$ cat config.mk
export PLATFORM = asap7
export DESIGN_NAME = mem_req_scheduler
export DESIGN_NICKNAME = d
export VERILOG_FILES = /design/src/rtl/mem_req_scheduler.sv
export SDC_FILE = /design/constraint.sdc
export NUM_CORES = 1
export LEC_CHECK = 0
export BUFFER_PORTS_ARGS = -buffer_cell BUFx2_ASAP7_75t_R
export CAP_MARGIN = 20
export CORE_MARGIN = 1
export CORE_UTILIZATION = 46
export CORNER = BC
export CTS_CLUSTER_DIAMETER = 5
export CTS_CLUSTER_SIZE = 10
export DETAILED_ROUTE_END_ITERATION = 7
export PLACE_DENSITY = 0.88
export SYNTH_ARGS = -nofsm -noshare
export SYNTH_HDL_FRONTEND = slang
export SYNTH_SLANG_ARGS = --single-unit
$ cat constraint.sdc
# times in ps, capacitances in fF
create_clock -name clk -period 198 [get_ports clk]
set_input_delay 39.6 -clock clk [delete_from_list [all_inputs] [get_ports clk]]
set_output_delay 39.6 -clock clk [all_outputs]
set_load 10 [all_outputs]
$ cat src/rtl/mem_req_scheduler.sv
// Shares one single-ported memory between the instruction-fetch and data ports.
// Round-robin arbitration, one outstanding transaction, watchdog abort on silent memory.
module mem_req_scheduler #(
    parameter int ADDR_W  = 32,
    parameter int DATA_W  = 32,
    parameter int TIMEOUT = 255
) (
    input  logic              clk,
    input  logic              reset,
    input  logic              i_req,
    input  logic [ADDR_W-1:0] i_addr,
    output logic              i_ready,
    output logic [DATA_W-1:0] i_rdata,
    output logic              i_err,
    input  logic              d_req,
    input  logic [ADDR_W-1:0] d_addr,
    input  logic [DATA_W-1:0] d_wdata,
    input  logic              d_wr,
    output logic              d_ready,
    output logic [DATA_W-1:0] d_rdata,
    output logic              d_err,
    output logic              busy,
    output logic              mem_valid,
    input  logic              mem_busy,
    output logic [ADDR_W-1:0] mem_addr,
    output logic              mem_wr,
    output logic [DATA_W-1:0] mem_wdata,
    input  logic              mem_ready,
    input  logic [DATA_W-1:0] mem_rdata
);

    localparam logic [1:0] ST_IDLE  = 2'd0;
    localparam logic [1:0] ST_ISSUE = 2'd1;
    localparam logic [1:0] ST_WAIT  = 2'd2;
    localparam logic [1:0] ST_RESP  = 2'd3;

    localparam int              WD_W    = $clog2(TIMEOUT + 1);
    localparam logic [WD_W-1:0] WD_LAST = WD_W'(TIMEOUT - 1);
    localparam logic [WD_W-1:0] WD_ONE  = WD_W'(1);

    logic [1:0]      state_r;
    logic            owner_d_r;
    logic            last_grant_d_r;
    logic [WD_W-1:0] wd_r;
    logic            grant_v_s;
    logic            grant_d_s;

    // On a tie the port that did not win last time is served.
    function automatic logic pick_d(input logic ireq, input logic dreq, input logic last_d);
        pick_d = dreq & (~ireq | ~last_d);
    endfunction

    // Arbitration decision for the IDLE state.
    always_comb begin
        grant_v_s = 1'b0;
        grant_d_s = 1'b0;
        if (i_req || d_req) begin
            grant_v_s = 1'b1;
            grant_d_s = pick_d(i_req, d_req, last_grant_d_r);
        end else begin
            grant_v_s = 1'b0;
            grant_d_s = 1'b0;
        end
    end

    // Transaction FSM; every output is a register updated here.
    always_ff @(posedge clk) begin
        if (!reset) begin
            state_r        <= ST_IDLE;
            owner_d_r      <= 1'b0;
            last_grant_d_r <= 1'b1;
            wd_r           <= '0;
            i_ready        <= 1'b0;
            i_err          <= 1'b0;
            i_rdata        <= '0;
            d_ready        <= 1'b0;
            d_err          <= 1'b0;
            d_rdata        <= '0;
            busy           <= 1'b0;
            mem_valid      <= 1'b0;
            mem_addr       <= '0;
            mem_wr         <= 1'b0;
            mem_wdata      <= '0;
        end else begin
            i_ready <= 1'b0;
            i_err   <= 1'b0;
            d_ready <= 1'b0;
            d_err   <= 1'b0;
            case (state_r)
                ST_IDLE: begin
                    if (grant_v_s) begin
                        owner_d_r      <= grant_d_s;
                        last_grant_d_r <= grant_d_s;
                        mem_addr       <= grant_d_s ? d_addr : i_addr;
                        mem_wr         <= grant_d_s & d_wr;
                        if (grant_d_s) begin
                            mem_wdata <= d_wdata;
                        end
                        mem_valid <= 1'b1;
                        busy      <= 1'b1;
                        state_r   <= ST_ISSUE;
                    end
                end
                ST_ISSUE: begin
                    if (!mem_busy) begin
                        mem_valid <= 1'b0;
                        wd_r      <= '0;
                        state_r   <= ST_WAIT;
                    end
                end
                ST_WAIT: begin
                    if (mem_ready) begin
                        if (owner_d_r) begin
                            d_ready <= 1'b1;
                            // Stores keep the last load result visible.
                            if (!mem_wr) begin
                                d_rdata <= mem_rdata;
                            end
                        end else begin
                            i_ready <= 1'b1;
                            i_rdata <= mem_rdata;
                        end
                        state_r <= ST_RESP;
                    end else if (wd_r == WD_LAST) begin
                        if (owner_d_r) begin
                            d_err <= 1'b1;
                        end else begin
                            i_err <= 1'b1;
                        end
                        state_r <= ST_RESP;
                    end else begin
                        wd_r <= wd_r + WD_ONE;
                    end
                end
                ST_RESP: begin
                    busy    <= 1'b0;
                    state_r <= ST_IDLE;
                end
                default: begin
                    busy      <= 1'b0;
                    mem_valid <= 1'b0;
                    state_r   <= ST_IDLE;
                end
            endcase
        end
    end

endmodule

==> flow_metrics.tcl, run 1 <==
set metrics [dict create \
    syn_avg_cell_area_sq_um 0.1238 \
    reg2reg_to "wd_r[7]" \
    path_buf_inv 0 \
    yosys-top-cells-count "INVx1 (153), DFFHQNx1 (147), OA211x2 (132)" \
    gp_congestion 0.5803 \
    cp_cell_sequence "OR4x1, OR5x1, AND2x4, OA211x2, AO21x2" \
    cts_tree "done" \
    fin_crit_sh_pct 96.08 \
    ys_types 23 \
    outcome "complete, no violations" \
    ys_seq_area_share_pct 46.42 \
    worst_setup_path_start_kind "flip-flop" \
    worstReg2RegStart "wd_r[6]" \
    critical-path-top-delay-family "simple AND/OR/NAND/NOR gates" \
    gr-usage-m2_pct 23.15 \
    synth_warnings 1 \
    drive_above_1_share_pct 56.28 \
    skew_ps 3.347 \
    root_buffer "BUFx4" \
    totalWireLength_mm 2.338 \
    report.final.slew_viol_count 0 \
    die-width_um 16.17 \
    reg2regPathDepth 5 \
    p_total_mw 3.186 \
    nNetsFinal 1204 \
    cp.arrival_ps 247 \
    initial_core_util_pct 46.66 \
    num_vias 7908 \
    max_stage_delay_ps 45 \
    hp-start "d_wr" \
    coreArea_sq_um 197.9 \
    ios 270 \
    maxCapViolCount 0 \
    wl_per_cell_um 1.971 \
    synth-async-reset-ratio_pct 0 \
    dpl.hpwl_mm 1.648 \
    cts_htree_levels 4 \
    post_drt_via_cell_ratio 6.668 \
    p_comb_share_pct 24.2 \
    dieArea_sq_um 261.4 \
    finalSetupViolCount 0 \
    grt-busiest-layer "M2" \
    rrSetupSlack_ps 8 \
    globalRouteTotalUtil_pct 10.69 \
    min_path_type "in -> reg" \
    critPathCaptureType "flip-flop" \
    use_m4_pct 6.723 \
    criticalPathCategory "reg -> reg" \
    peakVddDrop_uv 7621 \
    pwr-share-seq_pct 39.3 \
    post-route-min-period_ps 190.2 \
    rows 52 \
    detail-route-antenna-nets 0 \
    p_clk_share_pct 36.5 \
    clk_latency_ps 62 \
    hold-path-endpoint "mem_wr" \
    grt_pass1_wl_mm 3.684 \
    switching_share_pct 32.60 \
    clk_pin_slew_ps 13 \
    synth_fp_nets 881 \
    io_buffers 269 \
    syn_area_sq_um 92.34 \
    initialDrtViolationCount 169 \
    first_pass_iters 5 \
    synth-seq-cells 147 \
    grt_overflow_total 0 \
    num_antenna_cells 0 \
    clk_path_buf_depth 2 \
    syn_to_final_growth_pct 35.56 \
    yosysTopAreaCellShare_pct 46.42 \
    grtUsagem3_pct 19.38 \
    yosysTopAreaCell "DFFHQNx1" \
    synth_cells 746 \
    synth_ff_type "DFFHQNx1" \
    clkSinkCount 147 \
    finalHoldViolCount 0 \
    slew_headroom_pct 71.61 \
    dieHeight_um 16.17 \
    cp_max_fo 5 \
    powerDensity_nw_per_um2 25450 \
    clock.fmax_mhz 5257 \
    grt_pass1_vias 7559 \
    synth.most_common_cell "INVx1" \
    critPathRequiredTime_ps 255 \
    p_sw_mw 1.038 \
    cts_resized 0 \
    holdPathStages 3 \
    cts_buffers 17 \
    intPower_mw 2.147 \
    cts_setup_buffers 0 \
    max_slew.worst_pin.slew_ps 90.84 \
    tns_ps 0 \
    synth_area_leaders "DFFHQNx1 (46%), OA211x2 (17%), INVx1 (7.2%)" \
    p_leak_nw 83.18 \
    grt_max_degree 71 \
    rsz0062_at_grt "false" \
    drcViolationCount 0 \
    slowest_stage "OR5x1" \
]
layout by cell type, fill, tap and decap left out, types with 2 or more instances in the layout:
| cell type | n |
|---|---|
| AND2x2 | 68 |
| AND3x1 | 8 |
| AND4x1 | 3 |
| AO21x1 | 74 |
| BUFx10 | 16 |
| BUFx2 | 334 |
| BUFx3 | 14 |
| BUFx6f | 11 |
| CKINVDCx6p67 | 4 |
| DFFHQNx1 | 147 |
| INVx1 | 153 |
| INVx3 | 2 |
| INVx6 | 5 |
| NAND2x1 | 37 |
| NOR2x1 | 7 |
| OA211x2 | 132 |
| OA21x2 | 12 |
| OAI21x1 | 3 |
| OR3x1 | 36 |
| OR5x1 | 2 |
worst max-delay path by stage:
| stage | from | to | slack (ps) | depth (start not counted) |
|---|---|---|---|---|
| floorplan | wd_r[3] | wd_r[3] | 3 | 5 |
| global route | state_r[0] | mem_addr[28] | 4 | 5 |
| finish | wd_r[6] | wd_r[7] | 8 | 5 |
| CTS | wd_r[6] | wd_r[7] | 9 | 5 |
| global placement | wd_r[4] | wd_r[7] | 10 | 5 |
| detailed placement | i_req | mem_wdata[5] | 8 | 7 |
sequential cells by signal, indices dropped and copies added (netlist names), 2 cells and up:
register   cells
d_rdata       32
state_r        2
mem_wdata     32
mem_addr      32
wd_r           8
i_rdata       32
worst register-to-register path: stages (launching register included):
cell	delay, ps
DFFHQNx1	41
OR4x1	34
OR5x1	45
AND2x4	21
OA211x2	27
AO21x2	18
power groups by stage:
stage / combinational (mW) / clock (mW) / sequential, mW
5_1_grt: 0.795 / 1.21 / 1.26
6_report: 0.770 / 1.16 / 1.25
3_5_place_dp: 0.738 / 0 / 1.29
3_3_place_gp: 0.734 / 0 / 1.29
2_1_floorplan: 0.566 / 0 / 1.29
4_1_cts: 0.769 / 1.17 / 1.25
cell type report:
cell class                      count  area [sq um]
Clock buffer                       18         3.805
Clock inverter                     14         2.872
Fill cell                         944         72.71
Inverter                          153         6.692
Multi-Input combinational cell    391         38.72
Sequential cell                   147         42.87
Tap cell                          104         3.033
Timing Repair Buffer              359         27.18
through the flow:
stage	std cells	setup slack, ps	area [sq um]	hold WS [ps]	utilization [%]
after CTS	1186	8.558	125.2	2.338	63.26
after floorplan	746	3.101	92.34	39.61	-
after global placement	1089	10.03	113.8	44.57	57.49
final	1186	7.766	125.2	4.330	63.26
after global routing	1186	4.147	125.2	0.2097	63.26
after detailed placement	1089	7.723	113.8	43.95	57.49
per-layer routing:
metal | share of wire [%] | routed length, um | up-vias
M1 | - | - | 3113
M2 | 35 | 812 | 4023
M3 | 44 | 1020 | 647
M4 | 17 | 391 | 125
M5 | 4.9 | 114 | 0
M6 | 0 | 0 | 0
M7 | 0 | 0 | -
logic make-up (layout without fill, tap and decap cells):
| kind of cell | Yosys count | count (layout) | share of synthesized area [%] |
|---|---|---|---|
| buffers and inverters | 208 | 544 | 11.65 |
| and+or+nand+nor | 166 | 166 | 15.98 |
| DFF | 147 | 147 | 46.42 |
| AOI/OAI and AO/OA | 225 | 225 | 25.94 |
what timing repair did:
| action | 4_1_cts | 5_1_grt |
|---|---|---|
| endpoints found under the setup margin | 0 | 0 |
| hold endpoints to repair | 98 | 0 |
| hold buffers | 65 | 0 |
Note: power is estimated with default switching activity, not from simulation.
==> run 2, diff against run 1 <==
BUFFER_PORTS_ARGS = -buffer_cell BUFx4_ASAP7_75t_R   (was -buffer_cell BUFx2_ASAP7_75t_R)
==> run 2 against run 1 <==
  * The flow now finishes with violations (negative setup slack)
  * Core utilization grew 2.7 points
  * Worst hold slack lost 1.7 ps
  * Cell count is 2.4% lower
  * Clock power rose by 15%
  * Clock-buffer cell count up 8
==> flow_metrics.tcl, run 2 (synthesis results as in run 1) <==
set metrics [dict create \
    cp_cell_sequence "OR4x1, OR5x1, AND2x4, OA211x2, AO21x2" \
    maxCapViolCount 0 \
    p_comb_share_pct 24.5 \
    grt_max_degree 70 \
    coreArea_sq_um 197.9 \
    drive_above_1_share_pct 55.08 \
    slowest_stage "OR5x1" \
    rrSetupSlack_ps -0.07 \
    min_path_type "in -> reg" \
    post_drt_via_cell_ratio 6.584 \
    switching_share_pct 27.82 \
    grt_overflow_total 0 \
    wl_per_cell_um 1.978 \
    reg2regPathDepth 5 \
    dr_wl_m4_um 370 \
    ios 270 \
    dieArea_sq_um 261.4 \
    clkSinkCount 147 \
    pwr-share-seq_pct 36.7 \
    root_buffer "BUFx4" \
    p_leak_nw 91.96 \
    violations "negative setup slack" \
    post-route-min-period_ps 198.1 \
    rows 52 \
    clock.fmax_mhz 5049 \
    finalSetupViolCount 1 \
    dr.max_layer_used "M5" \
    fill_cells 935 \
    initialDrtViolationCount 175 \
    critPathRequiredTime_ps 252 \
    cts_tree "done" \
    fin_crit_sh_pct 100.0 \
    drt-m2-wl_um 837 \
    max_slew.worst_pin.slew_ps 114.4 \
    peakVddDrop_uv 9034 \
    cp.arrival_ps 252 \
    p_clk_share_pct 38.8 \
    first_pass_iters 4 \
    cts_setup_buffers 0 \
    final_cell_mix "BUFx4 (270), INVx1 (153), DFFHQNx1 (147), OA211x2 (132), AO21x1 (74)" \
    clk_latency_ps 65 \
    nNetsFinal 1176 \
    critPathCaptureType "flip-flop" \
    cp_max_fo 5 \
    num_antenna_cells 0 \
    reg2reg_to "wd_r[7]" \
    criticalPathCategory "reg -> reg" \
    worstReg2RegStart "wd_r[6]" \
    wl_m3_um 979 \
    hold-path-endpoint "d_rdata[18]" \
    dieHeight_um 16.17 \
    cts_resized 0 \
    globalRouteTotalUtil_pct 10.20 \
    io_buffers 269 \
    num_vias 7618 \
    outcome "complete, but fails checks" \
    final_common_cell "BUFx4" \
    slew_headroom_pct 64.24 \
    report.final.slew_viol_count 0 \
    die-width_um 16.17 \
    max_stage_delay_ps 46 \
    syn_to_final_growth_pct 41.45 \
    initial_core_util_pct 46.66 \
    rsz0062_at_grt "false" \
    holdPathStages 2 \
    path_buf_inv 0 \
    dpl.hpwl_mm 1.684 \
    intPower_mw 2.467 \
    grt_pass1_wl_mm 3.473 \
    finalHoldViolCount 0 \
    clk_pin_slew_ps 13 \
    detail-route-antenna-nets 0 \
    clk_path_buf_depth 2 \
    worst_hold_slack_ps 2.600 \
    powerDensity_nw_per_um2 26170 \
    cts_buffers 17 \
    multi_input_area_sq_um 38.72 \
    cts_htree_levels 4 \
    p_sw_mw 0.9510 \
    gp_congestion 0.5759 \
    totalWireLength_mm 2.289 \
    grt_pass1_vias 7033 \
    skew_ps 8.968 \
    hp-start "mem_rdata[18]" \
    drcViolationCount 0 \
    critical-path-top-delay-family "simple AND/OR/NAND/NOR gates" \
    final-seq-area_sq_um 42.87 \
    utilization_pct 66.00 \
    worst_setup_path_start_kind "flip-flop" \
    fin_ws_ps -0.06989 \
]
## run 2: cell count changes in the layout (fill, tap and decap cells not counted), moves of 2 or more
| cell | change |
|---|---|
| BUFx3 | +2 |
| CKINVDCx6p67 | -4 |
| BUFx24 | +2 |
| BUFx12 | +4 |
| BUFx4 | +269 |
| INVx6 | -3 |
| BUFx4f | +2 |
| BUFx2 | -298 |
## run 2: per-stage QoR
stage | setup slack [ps] | power [mW] | area, sq um | setup TNS [ps] | instances
after floorplan | 3.101 | 1.852 | 92.34 | 0 | 746
after global placement | 3.578 | 2.102 | 121.6 | 0 | 1090
after detailed placement | 1.280 | 2.107 | 121.6 | 0 | 1090
after CTS | 5.532 | 3.412 | 128.1 | 0 | 1122
after global routing | 0.2787 | 3.491 | 130.6 | 0 | 1157
final | -0.06989 | 3.419 | 130.6 | -0.06989 | 1157
## run 2: power by group through the flow
| stage | Combinational (mW) | Clock (mW) | Sequential (mW) |
|---|---|---|---|
| after detailed placement | 0.818 | 0 | 1.29 |
| after CTS | 0.821 | 1.34 | 1.26 |
| after global routing | 0.861 | 1.37 | 1.26 |
| final | 0.836 | 1.33 | 1.25 |
| after global placement | 0.814 | 0 | 1.29 |
| after floorplan | 0.566 | 0 | 1.29 |
## run 2: layout make-up
class	instances	area share, %
Tap cell	104	2.322
Multi-Input combinational cell	391	29.65
Clock inverter	5	0.3907
Timing Repair Buffer	331	25.22
Sequential cell	147	32.82
Inverter	153	5.124
Clock buffer	26	4.476
## run 2: layer usage
layer	up-vias	track usage, %
M7	-	0
M6	0	0
M5	0	3.227
M4	107	7.381
M3	585	17.41
M2	3870	22.76
M1	3056	-
## run 2: how the worst max path moves through the flow
stage / endpoint / slack (ps) / cells past startpoint / from
after detailed placement: mem_wdata[13] / 1 / 7 / i_req
after CTS: wd_r[7] / 6 / 5 / wd_r[6]
after global placement: mem_wdata[6] / 4 / 7 / i_req
final: wd_r[7] / -0.07 / 5 / wd_r[6]
after floorplan: wd_r[3] / 3 / 5 / wd_r[3]
after global routing: wd_r[7] / 0.3 / 5 / wd_r[6]
## run 2: timing repair
item	4_1_cts	5_1_grt
setup endpoints to repair	0	0
hold buffers	1	35
hold endpoints to repair	1	35
==> run 3, diff against run 2 <==
ABC_AREA = 1   (was not set)
CORE_UTILIZATION = 47   (was 46)
==> run 3 against run 2 <==
  * The run now ends clean
  * Power up 1.8%
  * Critical path depth is 4 higher
  * Core utilization grew 1.9 points
  * Design area increased by 12%
  * Flip-flop and latch count did not move
  * Largest cell class is now multi-input combinational cells
  * Routed wire length rose by 4.4%
  * Clock skew shrank 4.8 ps
  * Clock-buffer cell count is 8 lower
==> flow_metrics.tcl, run 3 <==
set metrics [dict create \
    place_inst 1193 \
    synth_fp_nets 972 \
    reg2reg_to "i_rdata[22]" \
    clkSinkCount 147 \
    min_path_type "in -> reg" \
    dieHeight_um 16.81 \
    final_common_cell "BUFx4" \
    post-route-min-period_ps 194.5 \
    clk_latency_ps 62 \
    ys_types 26 \
    worstReg2RegStart "state_r[1]" \
    hold-path-endpoint "mem_addr[0]" \
    skew_ps 4.165 \
    yosysTopAreaCellShare_pct 41.60 \
    max_slew.worst_pin.slew_ps 88.90 \
    cp_max_fo 23 \
    synth-async-reset-ratio_pct 0 \
    p_clk_share_pct 32.5 \
    tns_ps 0 \
    switching_share_pct 35.24 \
    powerDensity_nw_per_um2 23820 \
    clock.fmax_mhz 5143 \
    yosysTopAreaCell "DFFHQNx1" \
    wl_per_cell_um 1.804 \
    coreArea_sq_um 214.9 \
    cp.arrival_ps 242 \
    synth_warnings 1 \
    report.final.slew_viol_count 0 \
    grt_max_degree 41 \
    drcViolationCount 0 \
    syn_area_sq_um 103.0 \
    post_drt_via_cell_ratio 6.100 \
    totalWireLength_mm 2.389 \
    fill_cells 988 \
    root_buffer "BUFx4" \
    grt_pass1_vias 8117 \
    rsz0062_at_grt "true" \
    clk_pin_slew_ps 15 \
    finalSetupViolCount 0 \
    synth_area_leaders "DFFHQNx1 (42%), AOI21x1 (12%), INVx1 (9.3%)" \
    critPathRequiredTime_ps 245 \
    final-seq-area_sq_um 42.89 \
    syn_avg_cell_area_sq_um 0.1231 \
    detail-route-antenna-nets 0 \
    initialDrtViolationCount 94 \
    ios 270 \
    dpl.hpwl_mm 1.773 \
    criticalPathCategory "reg -> reg" \
    p_sw_mw 1.226 \
    synth-seq-cells 147 \
    cts_tree "done" \
    initial_core_util_pct 47.94 \
    die-width_um 16.81 \
    io_buffers 269 \
    multi_input_area_sq_um 45.59 \
    nNetsFinal 1338 \
    grt_overflow_total 0 \
    clk_path_buf_depth 2 \
    first_pass_iters 4 \
    fin_crit_sh_pct 98.21 \
    synth_ff_type "DFFHQNx1" \
    outcome "complete, no violations" \
    num_vias 8077 \
    grt_pass1_wl_mm 3.837 \
    p_total_mw 3.479 \
    drive_above_1_share_pct 42.93 \
    cts_buffers 17 \
    rows 54 \
    syn_to_final_growth_pct 41.72 \
    slew_headroom_pct 72.22 \
    intPower_mw 2.253 \
    ys_seq_area_share_pct 41.60 \
    holdPathStages 4 \
    maxCapViolCount 0 \
    p_comb_share_pct 29.6 \
    p_leak_nw 87.91 \
    critPathCaptureType "flip-flop" \
    globalRouteTotalUtil_pct 10.38 \
    final_cell_mix "BUFx4 (270), INVx1 (218), DFFHQNx1 (145), AOI21x1 (109), BUFx2 (98)" \
    num_antenna_cells 0 \
    yosys-top-cells-count "INVx1 (219), DFFHQNx1 (147), AOI21x1 (109)" \
    rrSetupSlack_ps 4 \
    peakVddDrop_uv 7665 \
    final_cells 1324 \
    synth.most_common_cell "INVx1" \
    cts_htree_levels 4 \
    hp-start "i_addr[0]" \
    pwr-share-seq_pct 37.8 \
    dieArea_sq_um 282.4 \
    finalHoldViolCount 0 \
    reg2regPathDepth 9 \
    gp_congestion 0.5622 \
    synth_cells 837 \
    worst_setup_path_start_kind "flip-flop" \
]
-- run 3: repair_timing --
item	CTS	global route
setup endpoints to repair	9	34
endpoints found under the hold margin	97	1
resized for setup	1	3
hold buffers	97	1
pin swaps	0	0
setup buffers	0	1
-- run 3: final cells by class --
type / instances / share of cell area (%)
Multi-Input combinational cell: 416 / 31.22
Timing Repair Buffer: 399 / 26.21
Tap cell: 108 / 2.157
Inverter: 222 / 6.740
Sequential cell: 147 / 29.38
Clock inverter: 14 / 1.827
Clock buffer: 18 / 2.466
-- run 3: critical path: stages (launching register included) --
cell and delay (ps):
DFFHQNx2 51, INVx4 10, NAND2x2 12, INVx4 9
NAND2x2 12, INVx2 9, NAND2x2 17, BUFx10 25
NOR2x1 12, AOI211x1 11
-- run 3: per-layer routing --
| layer | GRT usage, % | vias up | routed length [um] |
|---|---|---|---|
| M1 | - | 3323 | - |
| M3 | 19.56 | 552 | 1077 |
| M5 | 3.385 | 2 | 108 |
| M7 | 0 | - | 0 |
| M6 | 0 | 2 | 0 |
| M2 | 21.77 | 4073 | 829 |
| M4 | 6.439 | 125 | 374 |
-- run 3: power by group through the flow --
stage | combinational [mW] | sequential (mW) | clock (mW)
5_1_grt | 1.07 | 1.32 | 1.18
3_3_place_gp | 0.977 | 1.35 | 0
4_1_cts | 1.03 | 1.32 | 1.14
6_report | 1.03 | 1.32 | 1.13
3_5_place_dp | 0.983 | 1.35 | 0
2_1_floorplan | 0.695 | 1.34 | 0
-- run 3: worst max path at each step --
stage                     slack (ps)     endpoint       start  cells past startpoint
after detailed placement           4   i_rdata[3]  state_r[1]                      9
after global placement             8  i_rdata[28]  state_r[1]                      9
after CTS                          1   i_rdata[1]  state_r[0]                      8
after floorplan                   10  i_rdata[23]  state_r[1]                     11
final                              4  i_rdata[22]  state_r[1]                      9
after global routing              -1   i_rdata[1]  state_r[1]                      9
-- run 3: stage by stage --
stage / worst slack, ps / area (sq um) / hold slack, ps / util (%)
finish: 3.543 / 146.0 / 5.447 / 67.94
CTS: 1.375 / 145.7 / 0.07896 / 67.80
global route: -1.018 / 146.0 / 3.264 / 67.94
floorplan: 9.822 / 103.0 / 35.13 / -
detailed placement: 4.197 / 132.4 / 36.22 / 61.59
global placement: 7.927 / 132.4 / 35.86 / 61.59
-- run 3: logic make-up after synthesis --
kind of cell | after synthesis | share of synthesized area, %
compound gates | 295 | 33.22
simple gates | 121 | 10.97
flops | 147 | 41.60
buf+inv | 274 | 14.21
